==> config.mk <==
export PLATFORM = ihp-sg13g2
export DESIGN_NAME = ac_motor_svpwm_sequencer
export DESIGN_NICKNAME = d
export VERILOG_FILES = /design/src/rtl/ac_motor_pkg.sv /design/src/rtl/ac_motor_dead_time.sv /design/src/rtl/ac_motor_svpwm_sequencer.sv
export SDC_FILE = /design/constraint.sdc
export NUM_CORES = 1
export LEC_CHECK = 0
export ABC_CLOCK_PERIOD_IN_PS = 5000
export BUFFER_PORTS_ARGS = -buffer_cell sg13g2_buf_1
export CAP_MARGIN = 15
export CORE_ASPECT_RATIO = 0.5
export CORE_MARGIN = 17
export CORE_UTILIZATION = 32
export CTS_CLUSTER_DIAMETER = 60
export DETAILED_ROUTE_END_ITERATION = 10
export REMOVE_ABC_BUFFERS = 1
export SYNTH_ARGS = -nofsm -noshare
export SYNTH_HDL_FRONTEND = slang
export SYNTH_HIERARCHICAL = 1
export SYNTH_SLANG_ARGS = --single-unit
==> constraint.sdc <==
create_clock -name clk -period 5 [get_ports clk]
set_input_delay 0.75 -clock clk [delete_from_list [all_inputs] [get_ports clk]]
set_output_delay 0.75 -clock clk [all_outputs]
set_load 0.02 [all_outputs]
==> src/rtl/ac_motor_pkg.sv <==
// Shared constants and helpers for the SVPWM sequencer: switching vectors,
// FSM state encoding and the sector lookup.
package ac_motor_pkg;

    // Switch states are {u,v,w}; 1 means the high-side switch is commanded on.
    localparam logic [2:0] V0 = 3'b000;
    localparam logic [2:0] V1 = 3'b100;
    localparam logic [2:0] V2 = 3'b110;
    localparam logic [2:0] V3 = 3'b010;
    localparam logic [2:0] V4 = 3'b011;
    localparam logic [2:0] V5 = 3'b001;
    localparam logic [2:0] V6 = 3'b101;
    localparam logic [2:0] V7 = 3'b111;

    localparam logic [3:0] ST_IDLE  = 4'd0;
    localparam logic [3:0] ST_LATCH = 4'd1;
    localparam logic [3:0] ST_SEG0  = 4'd2;
    localparam logic [3:0] ST_SEG1  = 4'd3;
    localparam logic [3:0] ST_SEG2  = 4'd4;
    localparam logic [3:0] ST_SEG3  = 4'd5;
    localparam logic [3:0] ST_SEG4  = 4'd6;
    localparam logic [3:0] ST_SEG5  = 4'd7;
    localparam logic [3:0] ST_SEG6  = 4'd8;

    typedef struct packed {
        logic [2:0] vec_a;
        logic [2:0] vec_b;
        logic       a_uses_t2;
    } seg_pair_t;

    // Odd sectors swap A/B so that exactly one leg switches per boundary.
    // Invalid sectors map both active vectors to V0.
    function automatic seg_pair_t sector_lookup(input logic [2:0] sector);
        seg_pair_t p;
        p = '{vec_a: V0, vec_b: V0, a_uses_t2: 1'b0};
        case (sector)
            3'd0: p = '{vec_a: V1, vec_b: V2, a_uses_t2: 1'b0};
            3'd1: p = '{vec_a: V3, vec_b: V2, a_uses_t2: 1'b1};
            3'd2: p = '{vec_a: V3, vec_b: V4, a_uses_t2: 1'b0};
            3'd3: p = '{vec_a: V5, vec_b: V4, a_uses_t2: 1'b1};
            3'd4: p = '{vec_a: V5, vec_b: V6, a_uses_t2: 1'b0};
            3'd5: p = '{vec_a: V1, vec_b: V6, a_uses_t2: 1'b1};
            default: p = '{vec_a: V0, vec_b: V0, a_uses_t2: 1'b0};
        endcase
        return p;
    endfunction

endpackage

==> src/rtl/ac_motor_dead_time.sv <==
// Per-phase dead-time insertion: the side being turned off drops at once,
// the side being turned on waits DEAD stable cycles of the command.
module ac_motor_dead_time #(
    parameter int DEAD = 8
) (
    input  logic clk,
    input  logic reset_n,
    input  logic i_en,
    input  logic i_cmd,
    output logic o_hi,
    output logic o_lo
);
    localparam int CW = (DEAD > 0) ? $clog2(DEAD + 1) : 1;
    localparam logic [CW-1:0] DEAD_C = CW'(DEAD);

    logic          r_run;
    logic          r_cmd_q;
    logic [CW-1:0] r_cnt;
    logic          w_changed;
    logic          w_settled;

    assign w_changed = (i_cmd != r_cmd_q);
    // r_cnt counts cycles the command has been stable since it last changed
    // (or since the phase started running), saturating at DEAD.
    assign w_settled = (DEAD == 0) ? 1'b1 : (!w_changed && (r_cnt == DEAD_C));

    always_ff @(posedge clk) begin
        if (!reset_n || !i_en) begin
            r_run   <= 1'b0;
            r_cmd_q <= 1'b0;
            r_cnt   <= '0;
        end else begin
            r_run   <= 1'b1;
            r_cmd_q <= i_cmd;
            if (!r_run) begin
                r_cnt <= '0;
            end else if (w_changed) begin
                r_cnt <= CW'(1);
            end else if (r_cnt != DEAD_C) begin
                r_cnt <= r_cnt + CW'(1);
            end
        end
    end

    assign o_hi = r_run & i_cmd & w_settled;
    assign o_lo = r_run & ~i_cmd & w_settled;

endmodule

==> src/rtl/ac_motor_svpwm_sequencer.sv <==
// Symmetric 7-segment SVPWM sequencer: latches sector/vector times once per
// period, plays out the switching vectors and drives the six gates.
module ac_motor_svpwm_sequencer
    import ac_motor_pkg::*;
#(
    parameter int TW   = 15,
    parameter int DEAD = 8
) (
    input  logic          clk,
    input  logic          reset_n,
    input  logic          enable,
    input  logic [2:0]    sector,
    input  logic [TW-1:0] t0,
    input  logic [TW-1:0] t1,
    input  logic [TW-1:0] t2,
    input  logic [TW-1:0] t7,
    output logic          sample,
    output logic [2:0]    vector,
    output logic          gate_u_hi,
    output logic          gate_u_lo,
    output logic          gate_v_hi,
    output logic          gate_v_lo,
    output logic          gate_w_hi,
    output logic          gate_w_lo,
    output logic          fault,
    output logic [3:0]    state_dbg
);
    logic [3:0]    r_state;
    logic [2:0]    r_vector;
    logic          r_fault;
    logic [TW-1:0] r_cnt;
    logic [TW-1:0] r_t0, r_t1, r_t2, r_t7;
    seg_pair_t     r_pair;

    logic          w_latch;
    seg_pair_t     w_pair;
    logic [TW-1:0] w_t0, w_t1, w_t2, w_t7, w_ta, w_tb;
    logic [TW-1:0] w_dur [7];
    logic [2:0]    w_code [7];
    logic [2:0]    w_start;
    logic [2:0]    w_idx;
    logic          w_found;

    assign w_latch = (r_state == ST_LATCH);

    // During LATCH the segment table is fed straight from the inputs so the
    // first non-zero segment can be entered on the very next cycle.
    always_comb begin
        w_pair = w_latch ? sector_lookup(sector) : r_pair;
        w_t0   = w_latch ? t0 : r_t0;
        w_t1   = w_latch ? t1 : r_t1;
        w_t2   = w_latch ? t2 : r_t2;
        w_t7   = w_latch ? t7 : r_t7;
        w_ta   = w_pair.a_uses_t2 ? w_t2 : w_t1;
        w_tb   = w_pair.a_uses_t2 ? w_t1 : w_t2;
    end

    always_comb begin
        w_dur[0]  = w_t0 >> 1;
        w_dur[1]  = w_ta >> 1;
        w_dur[2]  = w_tb >> 1;
        w_dur[3]  = w_t7;
        w_dur[4]  = w_tb - (w_tb >> 1);
        w_dur[5]  = w_ta - (w_ta >> 1);
        w_dur[6]  = w_t0 - (w_t0 >> 1);
        w_code[0] = V0;
        w_code[1] = w_pair.vec_a;
        w_code[2] = w_pair.vec_b;
        w_code[3] = V7;
        w_code[4] = w_pair.vec_b;
        w_code[5] = w_pair.vec_a;
        w_code[6] = V0;
    end

    // Zero-length segments are skipped by searching forward for the next
    // non-zero one; a start index of 7 (after SEG6) finds nothing.
    always_comb begin
        w_start = w_latch ? 3'd0 : 3'(r_state - 4'd1);
        w_found = 1'b0;
        w_idx   = 3'd0;
        for (int k = 0; k < 7; k++) begin
            if (!w_found && (3'(k) >= w_start) && (w_dur[k] != '0)) begin
                w_found = 1'b1;
                w_idx   = 3'(k);
            end
        end
    end

    always_ff @(posedge clk) begin
        if (!reset_n) begin
            r_state  <= ST_IDLE;
            r_vector <= V0;
            r_fault  <= 1'b0;
            r_cnt    <= '0;
            r_t0     <= '0;
            r_t1     <= '0;
            r_t2     <= '0;
            r_t7     <= '0;
            r_pair   <= '0;
        end else if (!enable) begin
            r_state  <= ST_IDLE;
            r_vector <= V0;
            r_cnt    <= '0;
        end else begin
            if (w_latch) begin
                r_t0   <= t0;
                r_t1   <= t1;
                r_t2   <= t2;
                r_t7   <= t7;
                r_pair <= w_pair;
                if (sector > 3'd5) begin
                    r_fault <= 1'b1;
                end
            end
            if (r_state == ST_IDLE) begin
                r_state <= ST_LATCH;
            end else if (w_latch || (r_cnt == '0)) begin
                if (w_found) begin
                    r_state  <= ST_SEG0 + {1'b0, w_idx};
                    r_vector <= w_code[w_idx];
                    r_cnt    <= w_dur[w_idx] - TW'(1);
                end else begin
                    r_state <= ST_LATCH;
                end
            end else begin
                r_cnt <= r_cnt - TW'(1);
            end
        end
    end

    assign sample    = w_latch;
    assign vector    = r_vector;
    assign fault     = r_fault;
    assign state_dbg = r_state;

    ac_motor_dead_time #(.DEAD(DEAD)) u_dt_u (
        .clk(clk), .reset_n(reset_n), .i_en(enable), .i_cmd(r_vector[2]),
        .o_hi(gate_u_hi), .o_lo(gate_u_lo)
    );
    ac_motor_dead_time #(.DEAD(DEAD)) u_dt_v (
        .clk(clk), .reset_n(reset_n), .i_en(enable), .i_cmd(r_vector[1]),
        .o_hi(gate_v_hi), .o_lo(gate_v_lo)
    );
    ac_motor_dead_time #(.DEAD(DEAD)) u_dt_w (
        .clk(clk), .reset_n(reset_n), .i_en(enable), .i_cmd(r_vector[0]),
        .o_hi(gate_w_hi), .o_lo(gate_w_lo)
    );

endmodule

==> ihp-sg13g2_excerpts/config.mk <==
# Some lines of ihp-sg13g2/config.mk
# The design's config.mk overrides what is set with ?=.
export DONT_USE_CELLS += \
sg13g2_lgcp_1 \
sg13g2_sighold \
sg13g2_slgcp_1 \
sg13g2_dfrbp_2
export CORE_MARGIN ?= 17.5
export PLACE_DENSITY ?= 0.65
export MIN_ROUTING_LAYER    ?= Metal2
export MAX_ROUTING_LAYER    ?= Metal5
==> ihp-sg13g2_excerpts/tech.lef <==
# Some lines of ihp-sg13g2/lef/sg13g2_tech.lef
LAYER Metal1
  TYPE ROUTING ;
  DIRECTION HORIZONTAL ;
  PITCH 0.42 ;
  WIDTH 0.16 ;
END Metal1
LAYER Metal2
  TYPE ROUTING ;
  DIRECTION VERTICAL ;
  PITCH 0.48 ;
  WIDTH 0.20 ;
END Metal2
LAYER Metal3
  TYPE ROUTING ;
  DIRECTION HORIZONTAL ;
  PITCH 0.42 ;
  WIDTH 0.20 ;
END Metal3
LAYER Metal4
  TYPE ROUTING ;
  DIRECTION VERTICAL ;
  PITCH 0.48 ;
  WIDTH 0.20 ;
END Metal4
LAYER Metal5
  TYPE ROUTING ;
  DIRECTION HORIZONTAL ;
  PITCH 0.42 ;
  WIDTH 0.20 ;
END Metal5
# Some lines of ihp-sg13g2/lef/sg13g2_stdcell.lef
SITE CoreSite
  CLASS CORE ;
  SIZE 0.48 BY 3.78 ;
END CoreSite
==> ihp-sg13g2_excerpts/setRC.tcl <==
# Some lines of ihp-sg13g2/setRC.tcl
# Resistance in kohm and capacitance in pF, per um of wire. Final timing uses extracted values instead.
set_layer_rc -layer Metal2 -resistance 2.53519E-03 -capacitance 1.69121E-04
set_layer_rc -layer Metal3 -resistance 1.54329E-03 -capacitance 1.82832E-04
set_layer_rc -layer Metal4 -resistance 6.31424E-04 -capacitance 1.66454E-04
set_layer_rc -layer Metal5 -resistance 6.84051E-04 -capacitance 8.57431E-05
set_wire_rc -signal -resistance 2.07259E-03 -capacitance 1.73072E-04
set_wire_rc -clock -resistance 2.48603E-03 -capacitance 1.44812E-04
==> ihp-sg13g2_excerpts/cells.lib <==
/* Excerpt of the cell library that the flow read, with its values unchanged. Cells: for some kinds
   of gate, the type with the most instances after synthesis of run 1. It also covers part of the
   worst setup path after synthesis of run 1. Some of that path's arcs have their delay table, in
   full. Everything else is left out. */
/* ihp-sg13g2/lib/sg13g2_stdcell_typ_1p20V_25C.lib */
library (sg13g2_stdcell_typ_1p20V_25C) {
  delay_model : table_lookup;
  capacitive_load_unit (1,pf);
  leakage_power_unit : "1pW";
  time_unit : "1ns";
  voltage_unit : "1V";
  nom_temperature : 25;
  nom_voltage : 1.2;
  operating_conditions (sg13g2_stdcell_typ_1p20V_25C) {
    process : 1;
    temperature : 25;
    voltage : 1.2;
  }
  lu_table_template (TIMING_DELAY_7x7ds1) {
    variable_1 : input_net_transition;
    variable_2 : total_output_net_capacitance;
  }
  cell (sg13g2_buf_2) {
    area : 9.072;
    pin (X) {
      direction : "output";
      function : "A";
      timing () {
        related_pin : "A";
        timing_sense : positive_unate;
        timing_type : combinational;
        cell_fall (TIMING_DELAY_7x7ds1) {
          index_1 ("0.0186, 0.0966, 0.174, 0.3294, 0.6408, 1.263, 2.5074");
          index_2 ("0.001, 0.0468, 0.078, 0.1296, 0.216, 0.36, 0.6");
          values ( \
            "0.0610477, 0.122568, 0.157706, 0.215185, 0.311077, 0.470558, 0.736255", \
            "0.0973287, 0.160149, 0.195372, 0.252816, 0.348678, 0.508213, 0.773823", \
            "0.121182, 0.185907, 0.221283, 0.278717, 0.374545, 0.533945, 0.799671", \
            "0.154834, 0.224317, 0.259635, 0.317004, 0.4127, 0.572011, 0.837483", \
            "0.200369, 0.278554, 0.314848, 0.371552, 0.466412, 0.625818, 0.890958", \
            "0.25536, 0.348347, 0.386094, 0.442896, 0.537948, 0.696205, 0.961124", \
            "0.323575, 0.436744, 0.478766, 0.539276, 0.635419, 0.794093, 1.05872" \
          );
        }
      }
    }
    pin (A) {
      direction : "input";
      capacitance : 0.00261926;
      rise_capacitance : 0.002663;
      fall_capacitance : 0.00257552;
    }
  }
  cell (sg13g2_dfrbpq_1) {
    area : 48.9888;
    cell_leakage_power : 510.516;
    pin (Q) {
      direction : "output";
      function : "IQ";
    }
    pin (CLK) {
      direction : "input";
      capacitance : 0.00276968;
      rise_capacitance : 0.00296935;
      fall_capacitance : 0.00253673;
    }
    pin (D) {
      direction : "input";
      capacitance : 0.00141962;
      rise_capacitance : 0.00140953;
      fall_capacitance : 0.00142972;
    }
    pin (RESET_B) {
      direction : "input";
      capacitance : 0.00508666;
      rise_capacitance : 0.00509659;
      fall_capacitance : 0.00507838;
    }
    ff (IQ,IQN) {
      clear : "RESET_B'";
      clocked_on : "CLK";
      next_state : "D";
    }
  }
  cell (sg13g2_nand2_1) {
    area : 7.2576;
    cell_leakage_power : 81.2456;
    pin (Y) {
      direction : "output";
      function : "!(A*B)";
    }
    pin (A) {
      direction : "input";
      capacitance : 0.00288593;
      rise_capacitance : 0.00292764;
      fall_capacitance : 0.00284422;
    }
    pin (B) {
      direction : "input";
      capacitance : 0.00297812;
      rise_capacitance : 0.00309603;
      fall_capacitance : 0.0028602;
    }
  }
  cell (sg13g2_nand4_1) {
    area : 10.8864;
    pin (Y) {
      direction : "output";
      function : "!(A*B*C*D)";
      timing () {
        related_pin : "C";
        timing_sense : negative_unate;
        timing_type : combinational;
        cell_fall (TIMING_DELAY_7x7ds1) {
          index_1 ("0.0186, 0.0966, 0.174, 0.3294, 0.6408, 1.263, 2.5074");
          index_2 ("0.001, 0.0234, 0.039, 0.0648, 0.108, 0.18, 0.3");
          values ( \
            "0.0791897, 0.257114, 0.379621, 0.581898, 0.920276, 1.48483, 2.42468", \
            "0.10484, 0.287102, 0.410026, 0.612881, 0.951772, 1.51633, 2.45636", \
            "0.122763, 0.31317, 0.436788, 0.639716, 0.978718, 1.5433, 2.48382", \
            "0.149237, 0.359991, 0.487556, 0.692292, 1.03187, 1.59691, 2.53813", \
            "0.184844, 0.43981, 0.57861, 0.793643, 1.13878, 1.70466, 2.64554", \
            "0.231357, 0.56474, 0.728882, 0.968928, 1.3381, 1.91894, 2.86522", \
            "0.305536, 0.750595, 0.96008, 1.24848, 1.67121, 2.30329, 3.28792" \
          );
        }
      }
    }
    pin (A) {
      direction : "input";
      capacitance : 0.00287103;
      rise_capacitance : 0.00290247;
      fall_capacitance : 0.00283958;
    }
    pin (B) {
      direction : "input";
      capacitance : 0.00301034;
      rise_capacitance : 0.00310698;
      fall_capacitance : 0.00291369;
    }
    pin (C) {
      direction : "input";
      capacitance : 0.00302907;
      rise_capacitance : 0.00313842;
      fall_capacitance : 0.00291972;
    }
    pin (D) {
      direction : "input";
      capacitance : 0.00299934;
      rise_capacitance : 0.00312127;
      fall_capacitance : 0.00287742;
    }
  }
  cell (sg13g2_o21ai_1) {
    area : 9.072;
    cell_leakage_power : 126.64;
    pin (Y) {
      direction : "output";
      function : "!((A1+A2)*B1)";
    }
    pin (A1) {
      direction : "input";
      capacitance : 0.00337155;
      rise_capacitance : 0.00346418;
      fall_capacitance : 0.00327892;
    }
    pin (A2) {
      direction : "input";
      capacitance : 0.0033406;
      rise_capacitance : 0.00352754;
      fall_capacitance : 0.00315366;
    }
    pin (B1) {
      direction : "input";
      capacitance : 0.00320963;
      rise_capacitance : 0.00329962;
      fall_capacitance : 0.00311964;
    }
  }
  cell (sg13g2_or2_1) {
    area : 9.072;
    pin (X) {
      direction : "output";
      function : "(A+B)";
      timing () {
        related_pin : "B";
        timing_sense : positive_unate;
        timing_type : combinational;
        cell_fall (TIMING_DELAY_7x7ds1) {
          index_1 ("0.0186, 0.0966, 0.174, 0.3294, 0.6408, 1.263, 2.5074");
          index_2 ("0.001, 0.0234, 0.039, 0.0648, 0.108, 0.18, 0.3");
          values ( \
            "0.0860163, 0.150795, 0.186651, 0.244755, 0.340859, 0.500857, 0.767174", \
            "0.117977, 0.183621, 0.219802, 0.277703, 0.373874, 0.533891, 0.800031", \
            "0.140645, 0.207804, 0.244218, 0.302437, 0.398807, 0.558768, 0.825166", \
            "0.173712, 0.24389, 0.280525, 0.338969, 0.435678, 0.595908, 0.862273", \
            "0.219241, 0.296161, 0.333912, 0.39195, 0.488291, 0.648049, 0.914875", \
            "0.278542, 0.368128, 0.406942, 0.465618, 0.561354, 0.720658, 0.987016", \
            "0.355177, 0.464747, 0.507278, 0.568846, 0.667107, 0.827075, 1.09223" \
          );
        }
      }
    }
    pin (A) {
      direction : "input";
      capacitance : 0.00246875;
      rise_capacitance : 0.0024593;
      fall_capacitance : 0.00247819;
    }
    pin (B) {
      direction : "input";
      capacitance : 0.00229712;
      rise_capacitance : 0.00234896;
      fall_capacitance : 0.00224527;
    }
  }
}
* Cells and area after synthesis of run 1, for the excerpt's cell types
** Instances and area
- o21ai_1 :: number 124, area of all instances 1124.9 sq um
- nand2_1 :: number 121, area of all instances 878.2 sq um
- dfrbpq_1 :: number 108, area of all instances 5290.8 sq um
- nand4_1 :: number 34, area of all instances 370.1 sq um
- or2_1 :: number 20, area of all instances 181.4 sq um
- buf_2 :: number 17, area of all instances 154.2 sq um
- types not in the excerpt (30) :: number 950, area of all instances 10468.1 sq um
- total :: number 1374, area of all instances 18467.8 sq um

* Worst setup path after synthesis of run 1, arc by arc
Ideal clock, no wire load.
** Launch
- Path kind :: input to register
- Input arrival :: 0.7500 ns
** Arc by arc
- buf_4 :: arc A to X, transitions rise to rise, slew at the input 0.0000 ns, output load 0.0312 pF, cell delay 0.0855 ns
- and2_1 :: arc B to X, transitions rise to rise, slew at the input 0.0472 ns, output load 0.0057 pF, cell delay 0.0966 ns
- buf_2 :: arc A to X, transitions rise to rise, slew at the input 0.0376 ns, output load 0.0338 pF, cell delay 0.1156 ns
- o21ai_1 :: arc A2 to Y, transitions rise to fall, slew at the input 0.0791 ns, output load 0.0029 pF, cell delay 0.0660 ns
- nand3_1 :: arc C to Y, transitions fall to rise, slew at the input 0.0508 ns, output load 0.0061 pF, cell delay 0.0598 ns
- nand4_1 :: arc C to Y, transitions rise to fall, slew at the input 0.0523 ns, output load 0.0165 pF, cell delay 0.2143 ns
- nor4_2 :: arc B to Y, transitions fall to rise, slew at the input 0.2131 ns, output load 0.0088 pF, cell delay 0.2028 ns
- buf_2 :: arc A to X, transitions rise to rise, slew at the input 0.1479 ns, output load 0.0279 pF, cell delay 0.1520 ns
- nand4_1 :: arc B to Y, transitions rise to fall, slew at the input 0.0706 ns, output load 0.0030 pF, cell delay 0.1044 ns
- a221oi_1 :: arc B2 to Y, transitions fall to rise, slew at the input 0.0873 ns, output load 0.0062 pF, cell delay 0.1793 ns
- a221oi_1 :: arc B2 to Y, transitions rise to fall, slew at the input 0.1485 ns, output load 0.0036 pF, cell delay 0.1062 ns
- buf_4 :: arc A to X, transitions fall to fall, slew at the input 0.1023 ns, output load 0.0239 pF, cell delay 0.1179 ns
- or2_1 :: arc B to X, transitions fall to fall, slew at the input 0.0357 ns, output load 0.0026 pF, cell delay 0.0976 ns
- buf_2 :: arc A to X, transitions fall to fall, slew at the input 0.0283 ns, output load 0.0323 pF, cell delay 0.1078 ns
- mux2_1 :: arc S to X, transitions fall to fall, slew at the input 0.0612 ns, output load 0.0027 pF, cell delay 0.1300 ns
- a21o_1 :: arc A1 to X, transitions fall to fall, slew at the input 0.0355 ns, output load 0.0022 pF, cell delay 0.1020 ns
- buf_1 :: arc A to X, transitions fall to fall, slew at the input 0.0256 ns, output load 0.0191 pF, cell delay 0.1003 ns
- or4_1 :: arc C to X, transitions fall to fall, slew at the input 0.0673 ns, output load 0.0082 pF, cell delay 0.2102 ns
- or4_1 :: arc B to X, transitions fall to fall, slew at the input 0.0592 ns, output load 0.0036 pF, cell delay 0.2050 ns
- buf_4 :: arc A to X, transitions fall to fall, slew at the input 0.0441 ns, output load 0.0213 pF, cell delay 0.0888 ns
- or4_1 :: arc A to X, transitions fall to fall, slew at the input 0.0320 ns, output load 0.0029 pF, cell delay 0.1982 ns
- nand3_1 :: arc B to Y, transitions fall to rise, slew at the input 0.0419 ns, output load 0.0014 pF, cell delay 0.0390 ns
** At the end point
- Data arrival time :: 3.5291 ns
- Required time :: 4.8796 ns
- Setup slack :: 1.3504 ns

==> impl_metrics.csv, run 1 <==
group,metric,value,unit
critical_path,rr_worst_depth,20,
floorplan,die_y,203.9,microns
route,drt-total-wl,48.07,mm
cells_and_area,multiInputGateArea,0.01182,sq mm
global_routing,grt_max_degree,17,
cts,cts.clk_slew.worst_paths,30,ps
floorplan,taps,0,
cells_and_area,final_cell_mix,"buf_1 (198), o21ai_1 (124), nand2_1 (121)",
cells_and_area,layout_commonest_cell,"buf_1",
floorplan,rows,44,
cells_and_area,nets,1632,
status,violations,"max-fanout violations",
place,dp_cells,1547,
timing,setup_viol,0,
cells_and_area,fillers,3763,
cts,cts_tree,"built",
yosys,ys.flop_type,"dfrbpq_1",
status,outcome,"complete, but fails checks",
route,wl_per_cell,30.66,microns
timing,period_share,0.9087,
critical_path,path_max_fanout,8,
critical_path,worst_setup_path_start_kind,"input port",
cts,h-tree-depth,4,
floorplan,initial_core_util,0.3272,
route,viasPerCell,6.851,
global_routing,antenna_found_initial,0,
yosys,ys_types,36,
worst_hold_path,min_path_type,"register to register",
timing,finalHoldViolCount,0,
worst_hold_path,hold_end,"u_dt_v/r_cnt[0]",
cts,cts_buffer_depth,2,
cts,root_buffer,"buf_16",
yosys,synthSimpleGateAreaFrac,0.3188,
cells_and_area,area_delta_synth_final,9.903,%
yosys,ys.warnings.count,6,
yosys,synthCells,1374,
route,dr.first_iter.drc_count,759,
cells_and_area,insertedDiodeCount,0,
global_routing,gr-total-overflow,0,
route,vias,10740,
floorplan,fp.dieW,373.8,microns
critical_path,arrival,4620,ps
yosys,synth.area.mux_share,0.1061,
timing,slew_violations,0,
timing,postLayoutSetupSlackWorst,456.6,ps
timing,tightest_slew,544.9,ps
critical_path,r2r_slack,570,ps
cts,cts.repair.resized,0,
timing,drv_fanout,1,
global_routing,track_usage,0.08078,
timing,rsz0062_at_grt,"no",
cts,post-cts-setup-buffers,0,
place,gp_congestion,0.5962,
timing,clock_skew,10.29,ps
cts,clk_latency,230,ps
worst_hold_path,holdPathStages,2,
critical_path,rr_endpoint,"r_cnt[10]",
yosys,ys_ff_latch,108,
timing,fin_crit,4543,ps
yosys,syn_avg_cell_area,13.44,sq um
global_routing,grt_pass1_vias,10640,
yosys,synth_comb_area_leader,"simple AND/OR/NAND/NOR gates",
route,drt_pre_antenna_iters,5,
cts,cts.sinks,108,
cells_and_area,seqCellArea,0.005291,sq mm
yosys,synth_xor_xnor_area_share,0.04637,
route,drc,0,
place,port_buffers,80,
cells_and_area,fin_util,0.3596,
yosys,synth-seq-area-share,0.2865,
critical_path,timing.setup.critical_path_class,"input port to register",
cts,hold_buffers,0,
floorplan,die_area,0.07620,sq mm
timing,fmax,220.1,MHz
yosys,synth_compound_area_frac,0.1687,
run,maxCapViolCount,0,
worst_hold_path,min_from,"u_dt_v/r_run",
cells_and_area,stdcell_count,1568,
floorplan,ios,81,
cts,cts_inserted_buffers,17,
floorplan,core-area,0.05644,sq mm
yosys,syn_area,0.01847,sq mm
cells_and_area,drive_above_1_share,0.02296,
place,dpl_worst_slack,347.2,ps
global_routing,grt_pass1_wl,72.90,mm
critical_path,worstPathRequired,5080,ps
critical_path,r2r-start,"state_dbg[3]",
critical_path,cp-end-kind,"register",
place,dp_hpwl,39.45,mm
route,ant_nets,0,
timing,relSlewSlack,0.7827,
## registers in the layout (all words and copies together), names as in the netlist, 3 cells and up
name	count
r_cnt	15
r_t0	15
r_t1	15
r_t2	15
r_t7	15
r_pair	7
state_dbg	4
u_dt_u/r_cnt	4
u_dt_v/r_cnt	4
u_dt_w/r_cnt	4
vector	3
## stage by stage
stage	TNS, ps	cell area [sq um]	hold slack [ps]
after floorplan	-8050	18040	262.3
after global placement	0	19500	272.3
after detailed placement	0	19500	276.1
final	0	20300	281.7
after global routing	0	20300	298.4
after CTS	0	20300	282.6
## per-layer routing
metal	GRT usage	routed length (microns)	vias up
Metal2	0.1896	22770	4929
Metal4	0.006468	3776	36
Metal5	0.001794	454	-
Metal1	-	-	5254
Metal3	0.1312	21070	523
## worst max-delay path by stage
stage,startpoint,end,slack [ps],cells past startpoint
finish,sector[2],r_cnt[10],460,18
global route,sector[2],r_cnt[10],90,18
CTS,sector[2],r_cnt[10],570,18
detailed placement,sector[2],r_cnt[10],350,18
global placement,sector[2],r_cnt[11],530,17
floorplan,state_dbg[0],r_cnt[11],-730,16
## cells in the mapped netlist (5+ instances only)
cell      number  area share
a21o_1        30       0.021
a21oi_1       76       0.037
a221oi_1      44       0.035
a22oi_1       26       0.015
and2_1       106       0.052
and3_1         8      0.0055
and4_1        16       0.013
buf_1         93       0.037
buf_2         17      0.0084
buf_4         16       0.013
buf_8          5      0.0064
dfrbpq_1     108        0.29
inv_1         26      0.0077
mux2_1       108        0.11
nand2_1      121       0.048
nand2b_1      27       0.013
nand3_1      102       0.050
nand3b_1       9      0.0062
nand4_1       34       0.020
nor2_1        90       0.035
nor2b_1       12      0.0059
nor3_1        24       0.012
nor4_1        26       0.015
nor4_2         5      0.0059
o21ai_1      124       0.061
or2_1         20      0.0098
or3_1          8      0.0055
or4_1         18       0.014
xnor2_1       35       0.028
xor2_1        24       0.019
## area by class of cell
type / count / area share
Sequential cell: 108 / 0.2607
Clock inverter: 4 / 0.001073
Timing Repair Buffer: 200 / 0.07196
Multi-Input combinational cell: 1104 / 0.5824
Clock buffer: 17 / 0.03799
Inverter: 27 / 0.007330
Tie cell: 108 / 0.03862
## kinds of logic after synthesis
kind of cell | after synthesis
and+or+nand+nor | 637
AOI/OAI and AO/OA | 300
buffers and inverters | 158
muxes | 108
DFF | 108
xor gates and xnor gates | 59
other | 4
## critical path, cell delays in order
cell and delay, ps:
buf_1 80, and2_1 160, nor2_1 340, mux2_1 240, o21ai_1 290, and4_1 310, nand3_1 150, buf_1 150
a221oi_1 460, buf_1 260, buf_1 200, or3_1 170, nand4_1 150, a221oi_1 330, or4_1 180, or4_1 180
o21ai_1 100, a221oi_1 130
Power of run 1 is left out: the tool's default activity adds up to more than one toggle a clock period on the data nets, which glitch-free logic cannot reach.
==> run 2: changes to the inputs <==
Settings changed: ABC_CLOCK_PERIOD_IN_PS 5000 to 4200, CORE_UTILIZATION 32 to 45, CTS_CLUSTER_SIZE from default to 4.
Clock period 5 ns to 4.2 ns, I/O delays scaled along.
==> impl_metrics.csv, run 2 (same netlist as run 1, synthesis figures left out) <==
group,metric,value,unit
critical_path,cpPeakStageDelay,340,ps
place,place_area,0.01972,sq mm
critical_path,arrival,4190,ps
floorplan,fp.dieW,320.5,microns
global_routing,track_usage,0.1139,
timing,period_share,0.9793,
cells_and_area,drive_above_1_share,0.02743,
timing,setup_viol,0,
critical_path,path_cells,"buf_1 -> inv_1 -> buf_2 -> buf_1 -> o21ai_1 -> nand3_1 -> nand4_1 -> or4_1 -> o21ai_1 -> a22oi_1 -> a221oi_1 -> buf_1 -> buf_1 -> or3_1 -> nand3_1 -> a221oi_1 -> nand3b_1 -> or4_1 -> o21ai_1 -> a221oi_1",
floorplan,core-area,0.04001,sq mm
global_routing,gr-total-overflow,0,
place,gp_congestion,0.6091,
global_routing,grt_use_metal3,0.1982,
critical_path,timing.setup.critical_path_class,"input port to register",
timing,fmax,243.1,MHz
global_routing,grt_pass1_vias,10840,
cts,root_buffer,"buf_16",
cells_and_area,stdcell_count,1604,
cts,cts_inserted_buffers,17,
route,viasPerCell,6.804,
floorplan,taps,0,
timing,drv_fanout,1,
floorplan,ios,81,
critical_path,cp-end-kind,"register",
critical_path,endpoint,"r_cnt[10]",
global_routing,busiest_layer,"Metal2",
floorplan,die_area,0.05681,sq mm
cells_and_area,design_area,0.02058,sq mm
floorplan,rows,37,
global_routing,antenna_found_initial,0,
place,port_buffers,80,
floorplan,die_y,177.3,microns
critical_path,path_max_fanout,8,
route,wl_per_cell,30.89,microns
route,ant_nets,0,
place,dp_cells,1574,
cts,clk_latency,230,ps
cells_and_area,insertedDiodeCount,0,
timing,rsz0062_at_grt,"yes",
critical_path,r2r_slack,290,ps
timing,relSlewSlack,0.8061,
cts,h-tree-depth,4,
critical_path,crit_start,"sector[0]",
critical_path,rr_worst_depth,20,
timing,fin_crit,4113,ps
critical_path,rr_endpoint,"r_cnt[11]",
timing,fin_setup_tns,0,ps
route,drt_pre_antenna_iters,5,
place,dp_hpwl,40.78,mm
route,dr.first_iter.drc_count,948,
critical_path,r2r-start,"state_dbg[0]",
cells_and_area,area_delta_synth_final,11.46,%
global_routing,grt_max_degree,17,
cts,cts_tree,"built",
floorplan,initial_core_util,0.4616,
worst_hold_path,min_path_type,"register to register",
cts,cts.clk_slew.worst_paths,30,ps
cells_and_area,layout_commonest_cell,"buf_1",
run,maxCapViolCount,0,
critical_path,path_common_cell,"buf_1",
global_routing,use_metal2,0.2508,
critical_path,worstPathRequired,4280,ps
route,vias,10910,
status,violations,"max-fanout violations",
critical_path,worst_setup_path_start_kind,"input port",
critical_path,cpMaxStageDelayCell,"or4_1",
timing,clock_skew,7.248,ps
global_routing,grt_pass1_wl,75.11,mm
global_routing,use_metal4,0.006684,
timing,slew_violations,0,
cells_and_area,nets,1668,
cts,cts_buffer_depth,2,
timing,finalHoldViolCount,0,
cells_and_area,final_cell_mix,"buf_1 (227), o21ai_1 (124), nand2_1 (120)",
timing,tightest_slew,486.1,ps
status,outcome,"complete, but fails checks",
route,drc,0,
route,drt-total-wl,49.55,mm
cts,cts.sinks,108,
[run 2: cell count changes in the layout (fill, tap and decap cells not counted)]
cell	before	now
buf_1	198	227
buf_2	1	8
buf_4	1	0
buf_8	0	1
nand2_1	121	120
nand2_2	2	3
[run 2: cell type report]
type	instances	area, sq um
Multi-Input combinational cell	1104	11820
Inverter	27	148.8
Clock inverter	4	21.77
Sequential cell	108	5291
Fill cell	2397	19430
Clock buffer	17	771.1
Timing Repair Buffer	236	1744
Tie cell	108	783.8
[run 2: what timing repair did]
item / 4_1_cts / 5_1_grt
resized for setup: 0 / 4
hold buffers: 0 / 0
setup buffers: 0 / 9
hold endpoints to repair: 0 / 0
setup endpoints to repair: 0 / 12
[run 2: worst min path at each step]
stage	startpoint	to	slack, ps	cells after the start
global placement	u_dt_v/r_run	u_dt_v/r_cnt[0]	280	2
CTS	u_dt_u/r_run	u_dt_u/r_cnt[0]	290	2
global route	u_dt_u/r_run	u_dt_u/r_cnt[0]	300	2
finish	u_dt_u/r_run	u_dt_u/r_cnt[0]	290	2
floorplan	u_dt_u/r_run	u_dt_u/r_cnt[0]	260	2
detailed placement	u_dt_u/r_run	u_dt_u/r_cnt[0]	280	2
[run 2: worst max-delay path: cells and delay by family]
kind	cells	cell delay, ps
AND/OR/NAND/NOR	7	1350
AO/OA/AOI/OAI	7	1200
buffers and inverters	6	1030
[run 2: routing by layer]
metal / vias to the layer above / routed length [microns]
Metal5: - / 921
Metal4: 70 / 3539
Metal3: 594 / 23540
Metal2: 4927 / 21550
Metal1: 5322 / -
[run 2: metrics by stage]
step           hold WS [ps]  worst slack, ps  utilization
2_1_floorplan         262.3            -1530            -
3_3_place_gp          275.3           -82.75       0.4927
3_5_place_dp          281.6           -118.5       0.4927
4_1_cts               288.0            133.2       0.5126
5_1_grt               300.7           -6.710       0.5145
6_report              286.2            86.87       0.5145
Power of run 2 is left out for the same reason.
==> run 3: changes to the inputs <==
Settings changed: BUFFER_PORTS_ARGS -buffer_cell sg13g2_buf_1 to -buffer_cell sg13g2_buf_2, HOLD_SLACK_MARGIN from default to 0.1.
==> impl_metrics.csv, run 3 (same netlist as run 1, synthesis figures left out) <==
group,metric,value,unit
status,outcome,"complete, but fails checks",
status,violations,"max-fanout violations",
cts,root_buffer,"buf_16",
cts,cts_inserted_buffers,17,
route,topRoutingLayerUsed,"Metal5",
floorplan,initial_core_util,0.4616,
route,dr.first_iter.drc_count,824,
timing,period_share,0.9575,
route,route.metal4.wl,2.789,mm
critical_path,cp-end-kind,"register",
critical_path,path_common_cell,"buf_1",
timing,slew_violations,0,
cells_and_area,area_delta_synth_final,11.68,%
critical_path,worst_setup_path_start_kind,"input port",
cts,cts_buffer_depth,2,
cells_and_area,nets,1654,
cts,cts_tree,"built",
route,drt-total-wl,48.80,mm
critical_path,path_cells,"buf_2 -> buf_1 -> buf_1 -> and2_1 -> a221oi_1 -> or4_1 -> nor4_2 -> buf_1 -> nand4_1 -> a22oi_1 -> a221oi_1 -> buf_1 -> buf_1 -> buf_1 -> o21ai_1 -> nand3_1 -> a221oi_1 -> o21ai_1 -> or4_1 -> or4_1 -> nand3_1",
critical_path,timing.setup.critical_path_class,"input port to register",
critical_path,cpMaxStageDelayCell,"or4_1",
floorplan,fp.dieW,320.5,microns
timing,clock_skew,6.661,ps
floorplan,ios,81,
route,wl_metal2,22.00,mm
global_routing,grt_max_degree,17,
floorplan,die_area,0.05681,sq mm
floorplan,taps,0,
route,viasPerCell,6.850,
cells_and_area,fillers,2405,
global_routing,antenna_found_initial,0,
timing,tightest_slew,553.2,ps
timing,setup_viol,0,
critical_path,worstPathRequired,4300,ps
cts,cts.sinks,108,
critical_path,path_buf_inv,7,
global_routing,grt_pass1_wl,74.23,mm
place,gp_congestion,0.6044,
cells_and_area,seqCellArea,0.005291,sq mm
critical_path,crit_start,"sector[0]",
global_routing,track_usage,0.1117,
place,dp_cells,1564,
critical_path,r2r-start,"state_dbg[2]",
timing,fin_crit,4022,ps
timing,drv_fanout,1,
critical_path,arrival,4130,ps
cells_and_area,final_cell_mix,"buf_1 (133), o21ai_1 (124), nand2_1 (120)",
route,wl_metal3,23.60,mm
route,drt_pre_antenna_iters,5,
cts,cts.clk_slew.worst_paths,30,ps
timing,finalHoldViolCount,0,
worst_hold_path,min_path_type,"register to register",
cells_and_area,drive_above_1_share,0.07987,
route,vias,10890,
route,drc,0,
timing,fmax,248.7,MHz
run,maxCapViolCount,0,
critical_path,path_delay_family,"simple AND/OR/NAND/NOR gates",
critical_path,path_max_fanout,8,
global_routing,gr-total-overflow,0,
timing,rsz0062_at_grt,"no",
timing,relSlewSlack,0.7794,
floorplan,die_y,177.3,microns
cells_and_area,insertedDiodeCount,0,
cells_and_area,stdcell_count,1590,
route,ant_nets,0,
critical_path,cpPeakStageDelay,310,ps
place,port_buffers,80,
cells_and_area,multiInputGateArea,0.01184,sq mm
cts,clk_latency,220,ps
global_routing,grt_pass1_vias,10960,
floorplan,rows,37,
cts,h-tree-depth,4,
timing,fin_setup_tns,0,ps
worst_hold_path,min_from,"u_dt_w/r_run",
route,wl_per_cell,30.69,microns
place,dp_hpwl,39.88,mm
floorplan,core-area,0.04001,sq mm
cells_and_area,layout_commonest_cell,"buf_1",
==> run 3: worst reg2reg max path: stages (launching register included) <==
cell      delay (ps)
dfrbpq_1         240
nor2_2           140
nand2_2          170
inv_2            140
buf_1            190
buf_1            160
mux2_1           280
a21oi_1          140
nand4_1          140
a221oi_1         290
a221oi_1         220
buf_1            180
buf_1            170
nor3_2           250
a221oi_1         130
a221oi_1         230
o21ai_1          130
or4_1            310
or4_1            230
nand3_1           50
==> run 3: layout make-up <==
type                       instances  share of cell area
clock inverter                     4            0.001056
tie                              108             0.03800
inverter                          27            0.007213
timing repair buffer             222             0.08594
multi-input combinational       1104              0.5739
clock buffer                      17             0.03739
sequential                       108              0.2565
==> run 3: path summary, 6_finish.rpt <==
path,cells past startpoint,endpoint,slack (ps)
setup / recovery,21,r_cnt[13],180
hold / removal,2,u_dt_w/r_cnt[0],280
setup reg to reg,19,r_cnt[13],320
hold reg to reg,2,u_dt_w/r_cnt[0],280
==> run 3: per-layer routing <==
layer / track usage / vias up
Metal4: 0.005378 / 28
Metal3: 0.1972 / 494
Metal2: 0.2469 / 5076
Metal5: 0.002349 / -
Metal1: - / 5294
==> run 3: stage by stage <==
stage / util / area (sq um) / worst slack (ps) / hold WS [ps]
finish: 0.5155 / 20630 / 178.5 / 284.8
global route: 0.5155 / 20630 / 25.98 / 301.6
CTS: 0.5141 / 20570 / 283.7 / 290.7
detailed placement: 0.4943 / 19780 / 30.40 / 283.3
global placement: 0.4943 / 19780 / 94.09 / 276.0
floorplan: - / 18040 / -1530 / 262.3
==> run 3: repair_timing <==
item                       4_1_cts  5_1_grt
setup endpoints to repair        0        9
hold buffers                     0        0
setup buffers                    0        5
resized for setup                0        6
Power of run 3 is left out for the same reason.
